`config.mk`:
```
export PLATFORM = asap7
export DESIGN_NAME = d_shreg_univ
export DESIGN_NICKNAME = d
export VERILOG_FILES = /design/src/rtl/d_shreg_pkg.sv /design/src/rtl/d_ff_en.sv /design/src/rtl/d_shreg_univ.sv
export SDC_FILE = /design/constraint.sdc
export NUM_CORES = 1
export LEC_CHECK = 0
export CAP_MARGIN = 20
export CORE_MARGIN = 1
export CORE_UTILIZATION = 60
export CORNER = BC
export DETAILED_ROUTE_END_ITERATION = 7
export DONT_BUFFER_PORTS = 1
export PLACE_DENSITY = 0.78
export SLEW_MARGIN = 15
export SYNTH_ARGS = -nofsm -noshare
export SYNTH_HDL_FRONTEND = slang
export SYNTH_SLANG_ARGS = --single-unit
```
`constraint.sdc`:
```
# times in ps, capacitances in fF
create_clock -name C -period 450 [get_ports C]
set_clock_uncertainty 10 [all_clocks]
set_input_delay 90 -clock C [delete_from_list [all_inputs] [get_ports C]]
set_output_delay 90 -clock C [all_outputs]
set_load 1 [all_outputs]
```
`src/rtl/d_shreg_pkg.sv`:
```
// d_shreg_pkg: mode encodings and small helpers shared by the universal
// shift register and its testbench.
package d_shreg_pkg;

  localparam logic [2:0] M_HOLD = 3'b000;
  localparam logic [2:0] M_LOAD = 3'b001;
  localparam logic [2:0] M_SHL  = 3'b010;
  localparam logic [2:0] M_SHR  = 3'b011;
  localparam logic [2:0] M_ROL  = 3'b100;
  localparam logic [2:0] M_ROR  = 3'b101;
  localparam logic [2:0] M_CLR  = 3'b110;

  // True for the four modes that advance the shift counter.
  function automatic logic is_shift_mode(input logic [2:0] m);
    return (m == M_SHL) || (m == M_SHR) || (m == M_ROL) || (m == M_ROR);
  endfunction

endpackage

```
`src/rtl/d_ff_en.sv`:
```
// d_ff_en: one-bit D flip-flop with synchronous active-high reset and
// clock enable.
//   C  - clock (rising edge)
//   R  - synchronous reset, forces Q to 0, overrides CE
//   CE - enable; 0 holds Q
//   D  - data in
//   Q  - registered data out
module d_ff_en (
  input  logic C,
  input  logic R,
  input  logic CE,
  input  logic D,
  output logic Q
);

  always_ff @(posedge C) begin
    if (R)       Q <= 1'b0;
    else if (CE) Q <= D;
  end

endmodule

```
`src/rtl/d_shreg_univ.sv`:
```
// d_shreg_univ: WIDTH-bit universal register (hold / load / shift / rotate /
// clear) with a saturating shift counter and a one-cycle DONE pulse when the
// WIDTH-th shift since the last load/clear completes.
//   C    - clock, rising edge
//   R    - synchronous active-high reset (Q, CNT, DONE -> 0)
//   CE   - clock enable; 0 holds Q and CNT, DONE reads 0
//   M    - mode select, see d_shreg_pkg
//   D    - parallel load data
//   SIL  - serial in for shift left (enters bit 0)
//   SIR  - serial in for shift right (enters bit WIDTH-1)
//   Q    - register contents
//   SOL  - Q[WIDTH-1]
//   SOR  - Q[0]
//   CNT  - shifts since last load/clear, saturates at WIDTH
//   DONE - registered pulse on the CNT WIDTH-1 -> WIDTH transition
module d_shreg_univ
  import d_shreg_pkg::*;
#(
  parameter int WIDTH = 8,
  parameter int CW    = $clog2(WIDTH + 1)
) (
  input  logic             C,
  input  logic             R,
  input  logic             CE,
  input  logic [2:0]       M,
  input  logic [WIDTH-1:0] D,
  input  logic             SIL,
  input  logic             SIR,
  output logic [WIDTH-1:0] Q,
  output logic             SOL,
  output logic             SOR,
  output logic [CW-1:0]    CNT,
  output logic             DONE
);

  localparam logic [CW-1:0] CNT_MAX  = CW'(WIDTH);
  localparam logic [CW-1:0] CNT_LAST = CW'(WIDTH - 1);

  logic [WIDTH-1:0] q_q, q_d;
  logic [CW-1:0]    cnt_q, cnt_d;
  logic             done_q, done_d;

  // Data register: one enabled flop per bit. HOLD modes feed q_q back, so the
  // per-bit enable only needs CE.
  for (genvar i = 0; i < WIDTH; i++) begin : g_bit
    d_ff_en u_ff (
      .C  (C),
      .R  (R),
      .CE (CE),
      .D  (q_d[i]),
      .Q  (q_q[i])
    );
  end

  always_comb begin
    q_d    = q_q;
    cnt_d  = cnt_q;
    done_d = 1'b0;
    if (CE) begin
      case (M)
        M_LOAD: begin q_d = D;  cnt_d = '0; end
        M_SHL:  q_d = {q_q[WIDTH-2:0], SIL};
        M_SHR:  q_d = {SIR, q_q[WIDTH-1:1]};
        M_ROL:  q_d = {q_q[WIDTH-2:0], q_q[WIDTH-1]};
        M_ROR:  q_d = {q_q[0], q_q[WIDTH-1:1]};
        M_CLR:  begin q_d = '0; cnt_d = '0; end
        default: ; // HOLD and reserved 111
      endcase
      if (is_shift_mode(M)) begin
        if (cnt_q != CNT_MAX) cnt_d = cnt_q + 1'b1;
        // Pulse only on the edge that reaches WIDTH, not while saturated.
        done_d = (cnt_q == CNT_LAST);
      end
    end
  end

  always_ff @(posedge C) begin
    if (R) begin
      cnt_q  <= '0;
      done_q <= 1'b0;
    end else begin
      cnt_q  <= cnt_d;
      done_q <= done_d;
    end
  end

  assign Q    = q_q;
  assign SOL  = q_q[WIDTH-1];
  assign SOR  = q_q[0];
  assign CNT  = cnt_q;
  assign DONE = done_q;

endmodule

```
`asap7_excerpts/config.mk`:
```
# Excerpt of asap7/config.mk
# A value set with ?= is a default, which the design's own settings replace.
export DONT_USE_CELLS          = *x1p*_ASAP7* *xp*_ASAP7*
export DONT_USE_CELLS          += SDF* ICG*
export IO_PLACER_H             ?= M4
export IO_PLACER_V             ?= M5
export MIN_ROUTING_LAYER       ?= M2
export MIN_CLK_ROUTING_LAYER   ?= M4
export MAX_ROUTING_LAYER       ?= M7
```
`asap7_excerpts/tech.lef`:
```
# Excerpt of asap7/lef/asap7_tech_1x_201209.lef
LAYER M1
  TYPE ROUTING ;
  DIRECTION VERTICAL ;
  PITCH 0.036 ;
  WIDTH 0.018 ;
END M1
LAYER M2
  TYPE ROUTING ;
  DIRECTION HORIZONTAL ;
  WIDTH 0.018 ;
  PITCH 0.045 0.036 ;
END M2
LAYER M3
  TYPE ROUTING ;
  DIRECTION VERTICAL ;
  PITCH 0.036 ;
  WIDTH 0.018 ;
END M3
LAYER M4
  TYPE ROUTING ;
  DIRECTION HORIZONTAL ;
  PITCH 0.048 ;
  WIDTH 0.024 ;
END M4
LAYER M5
  TYPE ROUTING ;
  DIRECTION VERTICAL ;
  PITCH 0.048 ;
  WIDTH 0.024 ;
END M5
LAYER M6
  TYPE ROUTING ;
  DIRECTION HORIZONTAL ;
  PITCH 0.064 ;
  WIDTH 0.032 ;
END M6
LAYER M7
  TYPE ROUTING ;
  DIRECTION VERTICAL ;
  PITCH 0.064 ;
  WIDTH 0.032 ;
  TYPE ROUTING ;
  DIRECTION VERTICAL ;
END M7
# Excerpt of asap7/lef/asap7sc7p5t_28_R_1x_220121a.lef
SITE asap7sc7p5t
  CLASS CORE ;
  SIZE 0.054 BY 0.270 ;
END asap7sc7p5t
```
`asap7_excerpts/setRC.tcl`:
```
# Excerpt of asap7/setRC.tcl
# kohm/um and fF/um, for estimates until the routed wires are extracted.
set_layer_rc -layer M2 -resistance 4.62311E-02 -capacitance 1.84542E-01
set_layer_rc -layer M3 -resistance 3.63251E-02 -capacitance 1.53955E-01
set_layer_rc -layer M4 -resistance 2.03083E-02 -capacitance 1.89434E-01
set_layer_rc -layer M5 -resistance 1.93005E-02 -capacitance 1.71593E-01
set_layer_rc -layer M6 -resistance 1.18619E-02 -capacitance 1.76146E-01
set_layer_rc -layer M7 -resistance 1.25311E-02 -capacitance 1.47030E-01
set_wire_rc -signal -resistance 3.23151E-02 -capacitance 1.73323E-01
set_wire_rc -clock -resistance 5.13971E-02 -capacitance 1.44549E-01
```
`asap7_excerpts/cells.lib`:
```
/* An excerpt, not the whole library; the values are those that the flow read. Cells: for some kinds
   of gate, the type with the most total area after synthesis (run 1). Some cells of the worst setup
   path after layout (run 1) are included. Delay tables are given for some arcs of that path, cut to
   the rows and columns near its slews and loads. Further tables are examples, with their first few
   index points only. Units and nominal conditions, the same in each file, are given once.
   Everything else is left out. */
/* asap7/lib/NLDM/asap7sc7p5t_INVBUF_RVT_FF_nldm_220122.lib.gz */
library (asap7sc7p5t_INVBUF_RVT_FF_nldm_211120) {
  delay_model : table_lookup;
  capacitive_load_unit (1,ff);
  leakage_power_unit : "1pW";
  time_unit : "1ps";
  voltage_unit : "1V";
  input_threshold_pct_fall : 50;
  input_threshold_pct_rise : 50;
  nom_temperature : 0;
  nom_voltage : 0.77;
  output_threshold_pct_fall : 50;
  output_threshold_pct_rise : 50;
  slew_lower_threshold_pct_fall : 10;
  slew_lower_threshold_pct_rise : 10;
  slew_upper_threshold_pct_fall : 90;
  slew_upper_threshold_pct_rise : 90;
  operating_conditions (PVT_0P77V_0C) {
    process : 1;
    temperature : 0;
    voltage : 0.77;
  }
  lu_table_template (delay_template_7x7_x1) {
    variable_1 : input_net_transition;
    variable_2 : total_output_net_capacitance;
  }
  cell (INVx1_ASAP7_75t_R) {
    area : 0.04374;
    leakage_power () {
      value : 32.6162;
    }
    pin (Y) {
      direction : output;
      function : "!A";
      max_capacitance : 46.08;
      timing () {
        related_pin : "A";
        timing_sense : negative_unate;
        timing_type : combinational;
        cell_rise (delay_template_7x7_x1) {
          index_1 ("20, 40");
          index_2 ("1.44, 2.88");
          values ( \
            "11.5546, 16.0743", \
            "15.3862, 21.4407" \
          );
        }
      }
    }
    pin (A) {
      direction : input;
      capacitance : 0.683716;
    }
  }
}
/* asap7/lib/NLDM/asap7sc7p5t_OA_RVT_FF_nldm_211120.lib.gz */
library (asap7sc7p5t_OA_RVT_FF_nldm_211120) {
  power_lut_template (power_template_7x7_x1) {
    variable_1 : input_transition_time;
    variable_2 : total_output_net_capacitance;
  }
  cell (OA211x2_ASAP7_75t_R) {
    area : 0.11664;
    leakage_power () {
      value : 109.87;
    }
    pin (Y) {
      direction : output;
      function : "(A1 * B * C) + (A2 * B * C)";
      max_capacitance : 92.16;
      internal_power () {
        related_pin : "C";
        when : "(!A1 * A2 * B)";
        rise_power (power_template_7x7_x1) {
          index_1 ("5, 10");
          index_2 ("1.44, 2.88");
          values ( \
            "0.241871, 0.248194", \
            "0.239628, 0.245737" \
          );
        }
      }
    }
    pin (A1) {
      direction : input;
      capacitance : 0.541166;
    }
    pin (A2) {
      direction : input;
      capacitance : 0.570419;
    }
    pin (B) {
      direction : input;
      capacitance : 0.437017;
    }
    pin (C) {
      direction : input;
      capacitance : 0.447261;
    }
  }
}
/* asap7/lib/NLDM/asap7sc7p5t_SIMPLE_RVT_FF_nldm_211120.lib.gz */
library (asap7sc7p5t_SIMPLE_RVT_FF_nldm_250407) {
  cell (NAND2x1_ASAP7_75t_R) {
    area : 0.08748;
    cell_leakage_power : 73.0228;
    leakage_power () {
      value : 73.0228;
    }
    pin (Y) {
      direction : output;
      function : "(!A) + (!B)";
      max_capacitance : 46.08;
    }
    pin (A) {
      direction : input;
      capacitance : 1.07898;
    }
    pin (B) {
      direction : input;
      capacitance : 1.08055;
    }
  }
}
/* asap7/lib/NLDM/asap7sc7p5t_SEQ_RVT_FF_nldm_220123.lib */
library (asap7sc7p5t_SEQ_RVT_FF_nldm_220123) {
  lu_table_template (delay_template_7x7) {
    variable_1 : input_net_transition;
    variable_2 : total_output_net_capacitance;
  }
  power_lut_template (passive_power_template_7x1) {
    variable_1 : input_transition_time;
  }
  cell (DFFHQNx1_ASAP7_75t_R) {
    area : 0.2916;
    leakage_power () {
      value : 150.698;
    }
    pin (QN) {
      direction : output;
      function : "IQN";
      max_capacitance : 46.08;
      timing () {
        related_pin : "CLK";
        timing_sense : non_unate;
        timing_type : rising_edge;
        cell_fall (delay_template_7x7) {
          index_1 ("5, 10, 20");
          index_2 ("2.88, 5.76, 11.52");
          values ( \
            "41.5655, 50.4255, 65.2031", \
            "43.095, 51.954, 66.7169", \
            "45.8049, 54.6668, 69.46" \
          );
        }
      }
    }
    pin (CLK) {
      direction : input;
      capacitance : 0.52201;
      internal_power () {
        when : "(!D * !QN)";
        fall_power (passive_power_template_7x1) {
          index_1 ("5, 10, 20");
          values ( \
            "0.729938, 0.724046, 0.718802" \
          );
        }
      }
    }
    pin (D) {
      direction : input;
      capacitance : 0.62135;
    }
    ff (IQN,IQNN) {
      clocked_on : "CLK";
      next_state : "!D";
    }
  }
}
```
# Cells and area after synthesis (run 1), for the excerpt's cell types
# synth_cells_by_type
cell_type,n,total_area_um2
DFFHQNx1,13,3.791
OA211x2,16,1.866
NAND2x1,16,1.400
INVx1,19,0.831
types not in the excerpt (20),53,5.628
total,117,13.516

# Worst setup path after layout (run 1), arc by arc
# With extracted wires. A load is pins plus wire; the timer also models wire resistance, so a delay can differ from the table's value at that load.
# layout_path_start
kind,flip-flop to output port
launch_clk_at_ps,31.4
# layout_path_arcs
cell_type,arc,edges,wire_delay_in_ps,input_transition_ps,load_cap_fF,cell_delay_ps,t_out_ps
DFFHQNx1,CLK->QN,rise->fall,0.0,18.4,5.52,53.1,84.5
INVx1,A->Y,fall->rise,0.9,38.6,1.83,16.7,102.1
# layout_capture
arrival_time_ps,102.2
required_time_ps,350.0
path_slack_ps,247.8

==> impl_metrics.ini, run 1 <==
[routing]
wl_m4_um = 35
wl_m2_um = 87
vias = 920
via_per_inst = 6.62
first_pass_iters = 2
first_iter_violations = 15
detail-route-antenna-nets = 0
wire_per_inst_um = 1.71
dr_wl_m3_um = 95
wirelength_um = 237
drc_errors = 0

[floorplanning]
die_area_um2 = 45.5
start_util_pct = 62.7
num_io_pins = 31
core_area_um2 = 21.6
fp-row-count = 17
die_w_um = 6.75
die_h_um = 6.75

[placed_design]
gp_congestion = 0.505
dp_slack_ps = 222
port_buffers = 0
dp_hpwl_um = 181

[clocking]
path_clk_slew_ps = 18
cts_buffers = 3
cts.path.max_buffers = 2
cts_sinks = 13
cts_root_buffer = BUFx2
clk_latency_ps = 31
ctsHoldBuffers = 0
postCtsSetupRepairBufs = 0
htreeDepth = 1
cts_resized = 0
cts_tree = done

[global_route]
grt_max_degree = 22
track_usage_pct = 6.90
grt_pass1_wl_um = 384
grt_overflow = 0
first_global_vias = 879

[finish]
final_net_count = 122
area_delta_synth_final_pct = -0.974
regArea_um2 = 3.79
n_antenna_cell = 0
fillers = 135
drive_gt1_share_pct = 24.8
multiInputGateArea_um2 = 7.48

[sta]
post-route-min-period_ps = 202
tightest_slew_ps = 65.4
slew_viol_final = 0
fin_tns_setup_ps = 0
layout_setup_ws_ps = 248
setup_viol = 0
finalCritPeriodShare_pct = 44.9
fmax_mhz = 4940
max-slew-margin-rel_pct = 79.6
rsz0062_at_grt = false
hold_viol_final = 0

[setup_path]
critPathBufInv = 1
crit_type = reg2out
worstSetupStartpoint = CNT[0]
cpLargestDelayFamily = flip-flops
critPathMaxFanout = 6
crit_arrival_ps = 102
crit_required_ps = 350
crit_chain = INVx1
startpoint_type = flop
r2r_start = CNT[0]
cp_slowest_cell = DFFHQNx1
max_stage_delay_ps = 53
end_kind = output port

[job]
maxCapViolations = 0

[synth]
ys_ff_latch = 13
netlist.area_leader.share_pct = 28.0
synthCells = 117
yosys_warnings = 1
avgSynthCellArea_um2 = 0.116
ys_types = 24
syn-cell-area_um2 = 13.5
ys_seq_area_share_pct = 28.0
ys_top_cells_by_area = DFFHQNx1 (28%), OA211x2 (14%), NAND2x1 (10%)
syn-num-nets = 133
synth_top_area_cell = DFFHQNx1

[power]
irDropWorstVdd_mv = 1.99
p_leak_nw = 7.63
powerDensity_nw_per_um2 = 7470

[run_status]
outcome = completed

[hold_path]
hold_path_class = reg2reg
hold_path_startpoint = CNT[3]
-- layer usage --
| metal | share of wire (%) | GRT usage [%] | vias up |
|---|---|---|---|
| M5 | 7.2 | 3.65 | 0 |
| M1 | - | - | 370 |
| M7 | 0 | 0 | - |
| M6 | 0 | 0 | 0 |
| M4 | 15 | 3.95 | 21 |
| M3 | 40 | 11.6 | 78 |
| M2 | 37 | 15.2 | 451 |
-- placed cells by master (no fill, tap or decap) --
cell type	count
MAJx2	1
AND4x1	3
AO221x1	3
INVx1	19
OR3x1	3
BUFx2	4
AO32x1	1
AND3x1	5
XOR2x2	2
NAND3x1	1
NAND3x2	1
OR4x1	2
NOR2x1	2
AOI221x1	1
DFFHQNx1	13
AND2x2	1
AO21x1	7
OA211x2	16
OAI21x1	2
OA21x2	1
NAND2x1	16
AO22x1	1
-- cell usage after synthesis --
library cell / number
OA211x2: 16
AND3x1: 5
INVx1: 19
NAND3x1: 1
DFFHQNx1: 13
AO21x1: 7
OR3x1: 3
MAJx2: 1
AND2x2: 1
OAI21x1: 2
AND4x1: 3
BUFx3: 2
OA21x2: 1
NOR2x1: 2
NAND2x1: 16
AO32x1: 1
AOI221x1: 1
AO22x1: 1
BUFx6f: 3
NAND3x2: 1
BUFx2: 11
OR4x1: 2
AO221x1: 3
XOR2x2: 2
-- through the flow --
| step | cell area, um2 | util (%) | cells | hold WS [ps] | total power, mW |
|---|---|---|---|---|---|
| after CTS | 13.4 | 62.1 | 139 | 38.3 | 0.100 |
| after detailed placement | 13.1 | 60.7 | 135 | 37.9 | 0.0751 |
| after global placement | 13.1 | 60.7 | 135 | 37.7 | 0.0749 |
| after floorplan | 13.5 | - | 117 | 35.9 | 0.0805 |
| after global routing | 13.4 | 62.1 | 139 | 41.1 | 0.103 |
| final | 13.4 | 62.1 | 139 | 38.6 | 0.100 |
-- worst reg2reg max path: stages (launching register included) --
cell      delay [ps]
DFFHQNx1          53
OR3x1             31
AO22x1            21
OA211x2           25
-- final timing paths --
kind	endpoint	slack [ps]	cells past startpoint
max	CNT[0]	248	1
min	CNT[3]	39	1
max reg2reg	CNT[2]	311	3
min reg2reg	CNT[3]	39	1
-- flip-flops by register name (all words and copies together), names as in the netlist --
| signal | count |
|---|---|
| DONE | 1 |
| g_bit.u_ff.Q | 8 |
| CNT | 4 |
-- cell type report --
cell class	count	share of cell area (%)
multi-input cells	69	55.9
flip-flops and latches	13	28.3
well taps	34	7.41
inverters	19	6.21
clock buffers	4	2.18
-- power by group --
group / switching, mW / leakage, nW / internal (mW)
clock network: 0.0148 / 0.174 / 0.0118
logic: 0.0107 / 5.34 / 0.0122
registers: 0.00345 / 2.11 / 0.0471
-- cell families (layout without fill, tap and decap cells) --
family          Yosys count  count (layout)  synth area share (%)
simple gates             34              34                  24.6
fa+ha+maj                 1               1                 0.971
buf+inv                  35              23                  16.6
compound gates           32              32                  27.4
flops                    13              13                  28.0
xor+xnor                  2               2                  2.37
Note: power is estimated with default switching activity, not from simulation.
==> inputs of run 2 (changes only) <==
clock period = 200 ps   (was 450 ps; I/O delays follow)
==> impl_metrics.ini, run 2 (synthesis gave the netlist of run 1 again) <==
[finish]
final_util_pct = 62.7
layout_common_cells = INVx1 (19), NAND2x1 (16), OA211x2 (16)
n_antenna_cell = 0
area_delta_synth_final_pct = 0.105
final_net_count = 124
drive_gt1_share_pct = 26.2
largest_register_ffs = 8
final_common_cell = INVx1
regMostFlops = g_bit.u_ff.Q

[setup_path]
crit_type = reg2out
critPathMaxFanout = 6
reg2reg_slack_ps = 62
crit_required_ps = 150
end_kind = output port
r2r-end = CNT[2]
crit_arrival_ps = 101
cpLargestDelayFamily = flip-flops
r2r_cells = 3
cp_slowest_cell = DFFHQNx1
critPathBufInv = 1
crit_cells = 1
max_stage_delay_ps = 53
startpoint_type = flop
crit_chain = INVx1
worstSetupStartpoint = CNT[0]
r2r_start = CNT[0]

[routing]
detail-route-antenna-nets = 0
drc_errors = 0
wl_m2_um = 82
first_pass_iters = 4
wl_m4_um = 38
via_per_inst = 6.74
vias = 950
first_iter_violations = 37
wirelength_um = 245
dr_wl_m3_um = 106
wire_per_inst_um = 1.74

[sta]
fmax_mhz = 6630
finalCritPeriodShare_pct = 75.5
slew_viol_final = 0
setup_viol = 0
post-route-min-period_ps = 151
tightest_slew_ps = 62.9
hold_viol_final = 0
rsz0062_at_grt = false
fin_tns_setup_ps = 0
max-slew-margin-rel_pct = 80.3

[placed_design]
port_buffers = 0
dp_hpwl_um = 185
gp_congestion = 0.505

[hold_path]
holdPathStages = 2
whs_endpoint = CNT[3]
hold_path_startpoint = R
hold_path_class = in2reg

[clocking]
postCtsSetupRepairBufs = 0
path_clk_slew_ps = 17
cts_buffers = 3
cts_resized = 0
ctsHoldBuffers = 1
cts_sinks = 13
cts.path.max_buffers = 2
clk_latency_ps = 31
cts_root_buffer = BUFx2
cts_tree = done
htreeDepth = 1

[floorplanning]
start_util_pct = 62.7
die_w_um = 6.75
die_area_um2 = 45.5
die_h_um = 6.75
core_area_um2 = 21.6
num_io_pins = 31
fp-row-count = 17

[power]
irDropWorstVdd_mv = 4.32
powerDensity_nw_per_um2 = 16700
p_leak_nw = 7.71

[global_route]
grt_overflow = 0
first_global_vias = 854
grt_max_degree = 22
track_usage_pct = 7.19
grt_pass1_wl_um = 392

[job]
maxCapViolations = 0

[run_status]
outcome = completed
-- run 2: where the power goes --
part           switching [mW]  internal, mW
sequential            0.00776         0.106
combinational          0.0245        0.0280
clock                  0.0323        0.0266
-- run 2: area by class of cell --
class	instances	area [um2]
fillers	129	8.03
multi-input cells	69	7.48
flip-flops and latches	13	3.79
well taps	34	0.991
inverters	19	0.831
clock buffers	4	0.292
repair buffers	2	0.146
-- run 2: worst max-delay path by stage --
stage,end,slack [ps]
CTS,CNT[0],48
detailed placement,CNT[2],22
global route,CNT[0],43
global placement,CNT[2],25
finish,CNT[0],49
floorplan,g_bit[1].u_ff.Q,29
-- run 2: per-stage QoR --
| stage | hold slack, ps | cell area (um2) | worst slack (ps) | std cells | total power, mW |
|---|---|---|---|---|---|
| 6_report | 4.11 | 13.5 | 49.1 | 141 | 0.225 |
| 5_1_grt | 2.30 | 13.5 | 43.0 | 141 | 0.233 |
| 3_5_place_dp | 31.4 | 13.1 | 22.3 | 135 | 0.169 |
| 2_1_floorplan | 34.1 | 13.5 | 29.3 | 117 | 0.181 |
| 3_3_place_gp | 30.6 | 13.1 | 24.6 | 135 | 0.168 |
| 4_1_cts | 0.111 | 13.5 | 48.2 | 140 | 0.226 |
-- run 2: metal layers --
| metal | GRT usage, % | share of wire, % |
|---|---|---|
| M5 | 3.35 | 6.9 |
| M3 | 12.4 | 43 |
| M7 | 0 | 0 |
| M6 | 0 | 0 |
| M2 | 15.3 | 33 |
| M4 | 4.72 | 16 |
==> inputs of run 3 (changes only) <==
clock period = 160 ps   (was 200 ps; I/O delays follow)
==> impl_metrics.ini, run 3 (synthesis gave the netlist of run 1 again) <==
[run_status]
outcome = completed

[finish]
largest_register_ffs = 8
final_cells = 145
n_antenna_cell = 0
final_net_count = 128
layout_common_cells = INVx1 (19), NAND2x1 (16), OA211x2 (16)
regMostFlops = g_bit.u_ff.Q
fillers = 126
final_common_cell = INVx1
multiInputGateArea_um2 = 7.48
regArea_um2 = 3.79
drive_gt1_share_pct = 28.8
area_delta_synth_final_pct = 3.02

[floorplanning]
num_io_pins = 31
core_area_um2 = 21.6
die_h_um = 6.75
start_util_pct = 62.7
die_w_um = 6.75
fp-row-count = 17
die_area_um2 = 45.5

[setup_path]
cp_slowest_cell = DFFHQNx1
crit_required_ps = 180
crit_type = reg2reg
startpoint_type = flop
crit_arrival_ps = 168
end_kind = flop
crit_chain = OR4x1, INVx1, AO221x1, AOI221x1, BUFx2
max_stage_delay_ps = 53
critPathMaxFanout = 6

[routing]
detail-route-antenna-nets = 0
vias = 953
first_pass_iters = 4
wirelength_um = 247
via_per_inst = 6.57
wire_per_inst_um = 1.70
drc_errors = 0
first_iter_violations = 18

[power]
p_int_uw = 204
switching_power_uw = 81.9
p_leak_nw = 8.12
seqPwrFrac_pct = 49.5
total_power_uw = 286
switching_share_pct = 28.6
clock_power_share_pct = 25.7
irDropWorstVdd_mv = 6.70
power_frac_comb_pct = 24.8
powerDensity_nw_per_um2 = 20500

[sta]
whs_ps = 5.08
slew_viol_final = 0
post-route-min-period_ps = 148
max-slew-margin-rel_pct = 86.1
finalCritPeriodShare_pct = 92.4
fmax_mhz = 6760
rsz0062_at_grt = false
setup_viol = 0
hold_viol_final = 0
tightest_slew_ps = 44.5

[global_route]
first_global_vias = 875
track_usage_pct = 6.99
grt_pass1_wl_um = 391
grt_overflow = 0
grt_max_degree = 22

[hold_path]
hold_path_class = in2reg

[placed_design]
dp_hpwl_um = 190
port_buffers = 0
place_inst = 138
gp_congestion = 0.503

[clocking]
cts_buffers = 3
clk_latency_ps = 30
path_clk_slew_ps = 18
cts_sinks = 13
htreeDepth = 1
postCtsSetupRepairBufs = 0
cts_root_buffer = BUFx2
cts.path.max_buffers = 2
cts_tree = done

[job]
maxCapViolations = 0
## run 3: cell count changes in the layout (fill, tap and decap cells not counted)
cell    before  now
BUFx3        0    2
BUFx2        6    7
BUFx6f       0    1
## run 3: area by class of cell
class,count,share of cell area (%)
Clock buffer,4,2.09
Timing Repair Buffer,6,3.87
Tap cell,34,7.12
Multi-Input combinational cell,69,53.7
Sequential cell,13,27.2
Inverter,19,5.97
## run 3: power groups by stage
stage	combinational, mW	sequential [mW]	clock [mW]
global route	0.0741	0.142	0.0784
detailed placement	0.0694	0.146	0
CTS	0.0710	0.142	0.0739
floorplan	0.0831	0.146	0
global placement	0.0690	0.146	0
finish	0.0709	0.141	0.0736
## run 3: worst paths after layout
kind	slack, ps	cells after the start	end	start
worst min-delay path	5	3	DONE	R
worst max-delay path	12	5	CNT[3]	CNT[0]
worst max register to register	12	5	CNT[3]	CNT[0]
worst min register to register	47	2	g_bit[0].u_ff.Q	g_bit[0].u_ff.Q
## run 3: routing by layer
metal | track usage, % | vias up | routed length [um]
M5 | 1.87 | 0 | 11
M6 | 0 | 0 | 0
M4 | 4.52 | 19 | 31
M7 | 0 | - | 0
M3 | 13.0 | 59 | 106
M2 | 15.1 | 493 | 97
M1 | - | 382 | -
## run 3: worst max-delay path: cells and delay by family (launching register included)
| family | cells | cell delay (ps) |
|---|---|---|
| AO/OA/AOI/OAI | 2 | 30 |
| buffers and inverters | 2 | 24 |
| flip-flops | 1 | 53 |
| AND/OR/NAND/NOR | 1 | 31 |
## run 3: repair_timing
action,4_1_cts,5_1_grt
hold buffers,3,0
gates resized for setup,0,0
hold endpoints to repair,2,0
## run 3: stage by stage
stage | utilization [%] | TNS, ps | instance area [um2] | worst slack [ps]
after detailed placement | 62.2 | 0 | 13.4 | 6.81
after CTS | 64.6 | 0 | 13.9 | 12.0
after global routing | 64.6 | 0 | 13.9 | 8.68
after floorplan | - | -0.0170 | 13.7 | -0.00340
after global placement | 62.2 | 0 | 13.4 | 7.63
final | 64.6 | 0 | 13.9 | 12.1
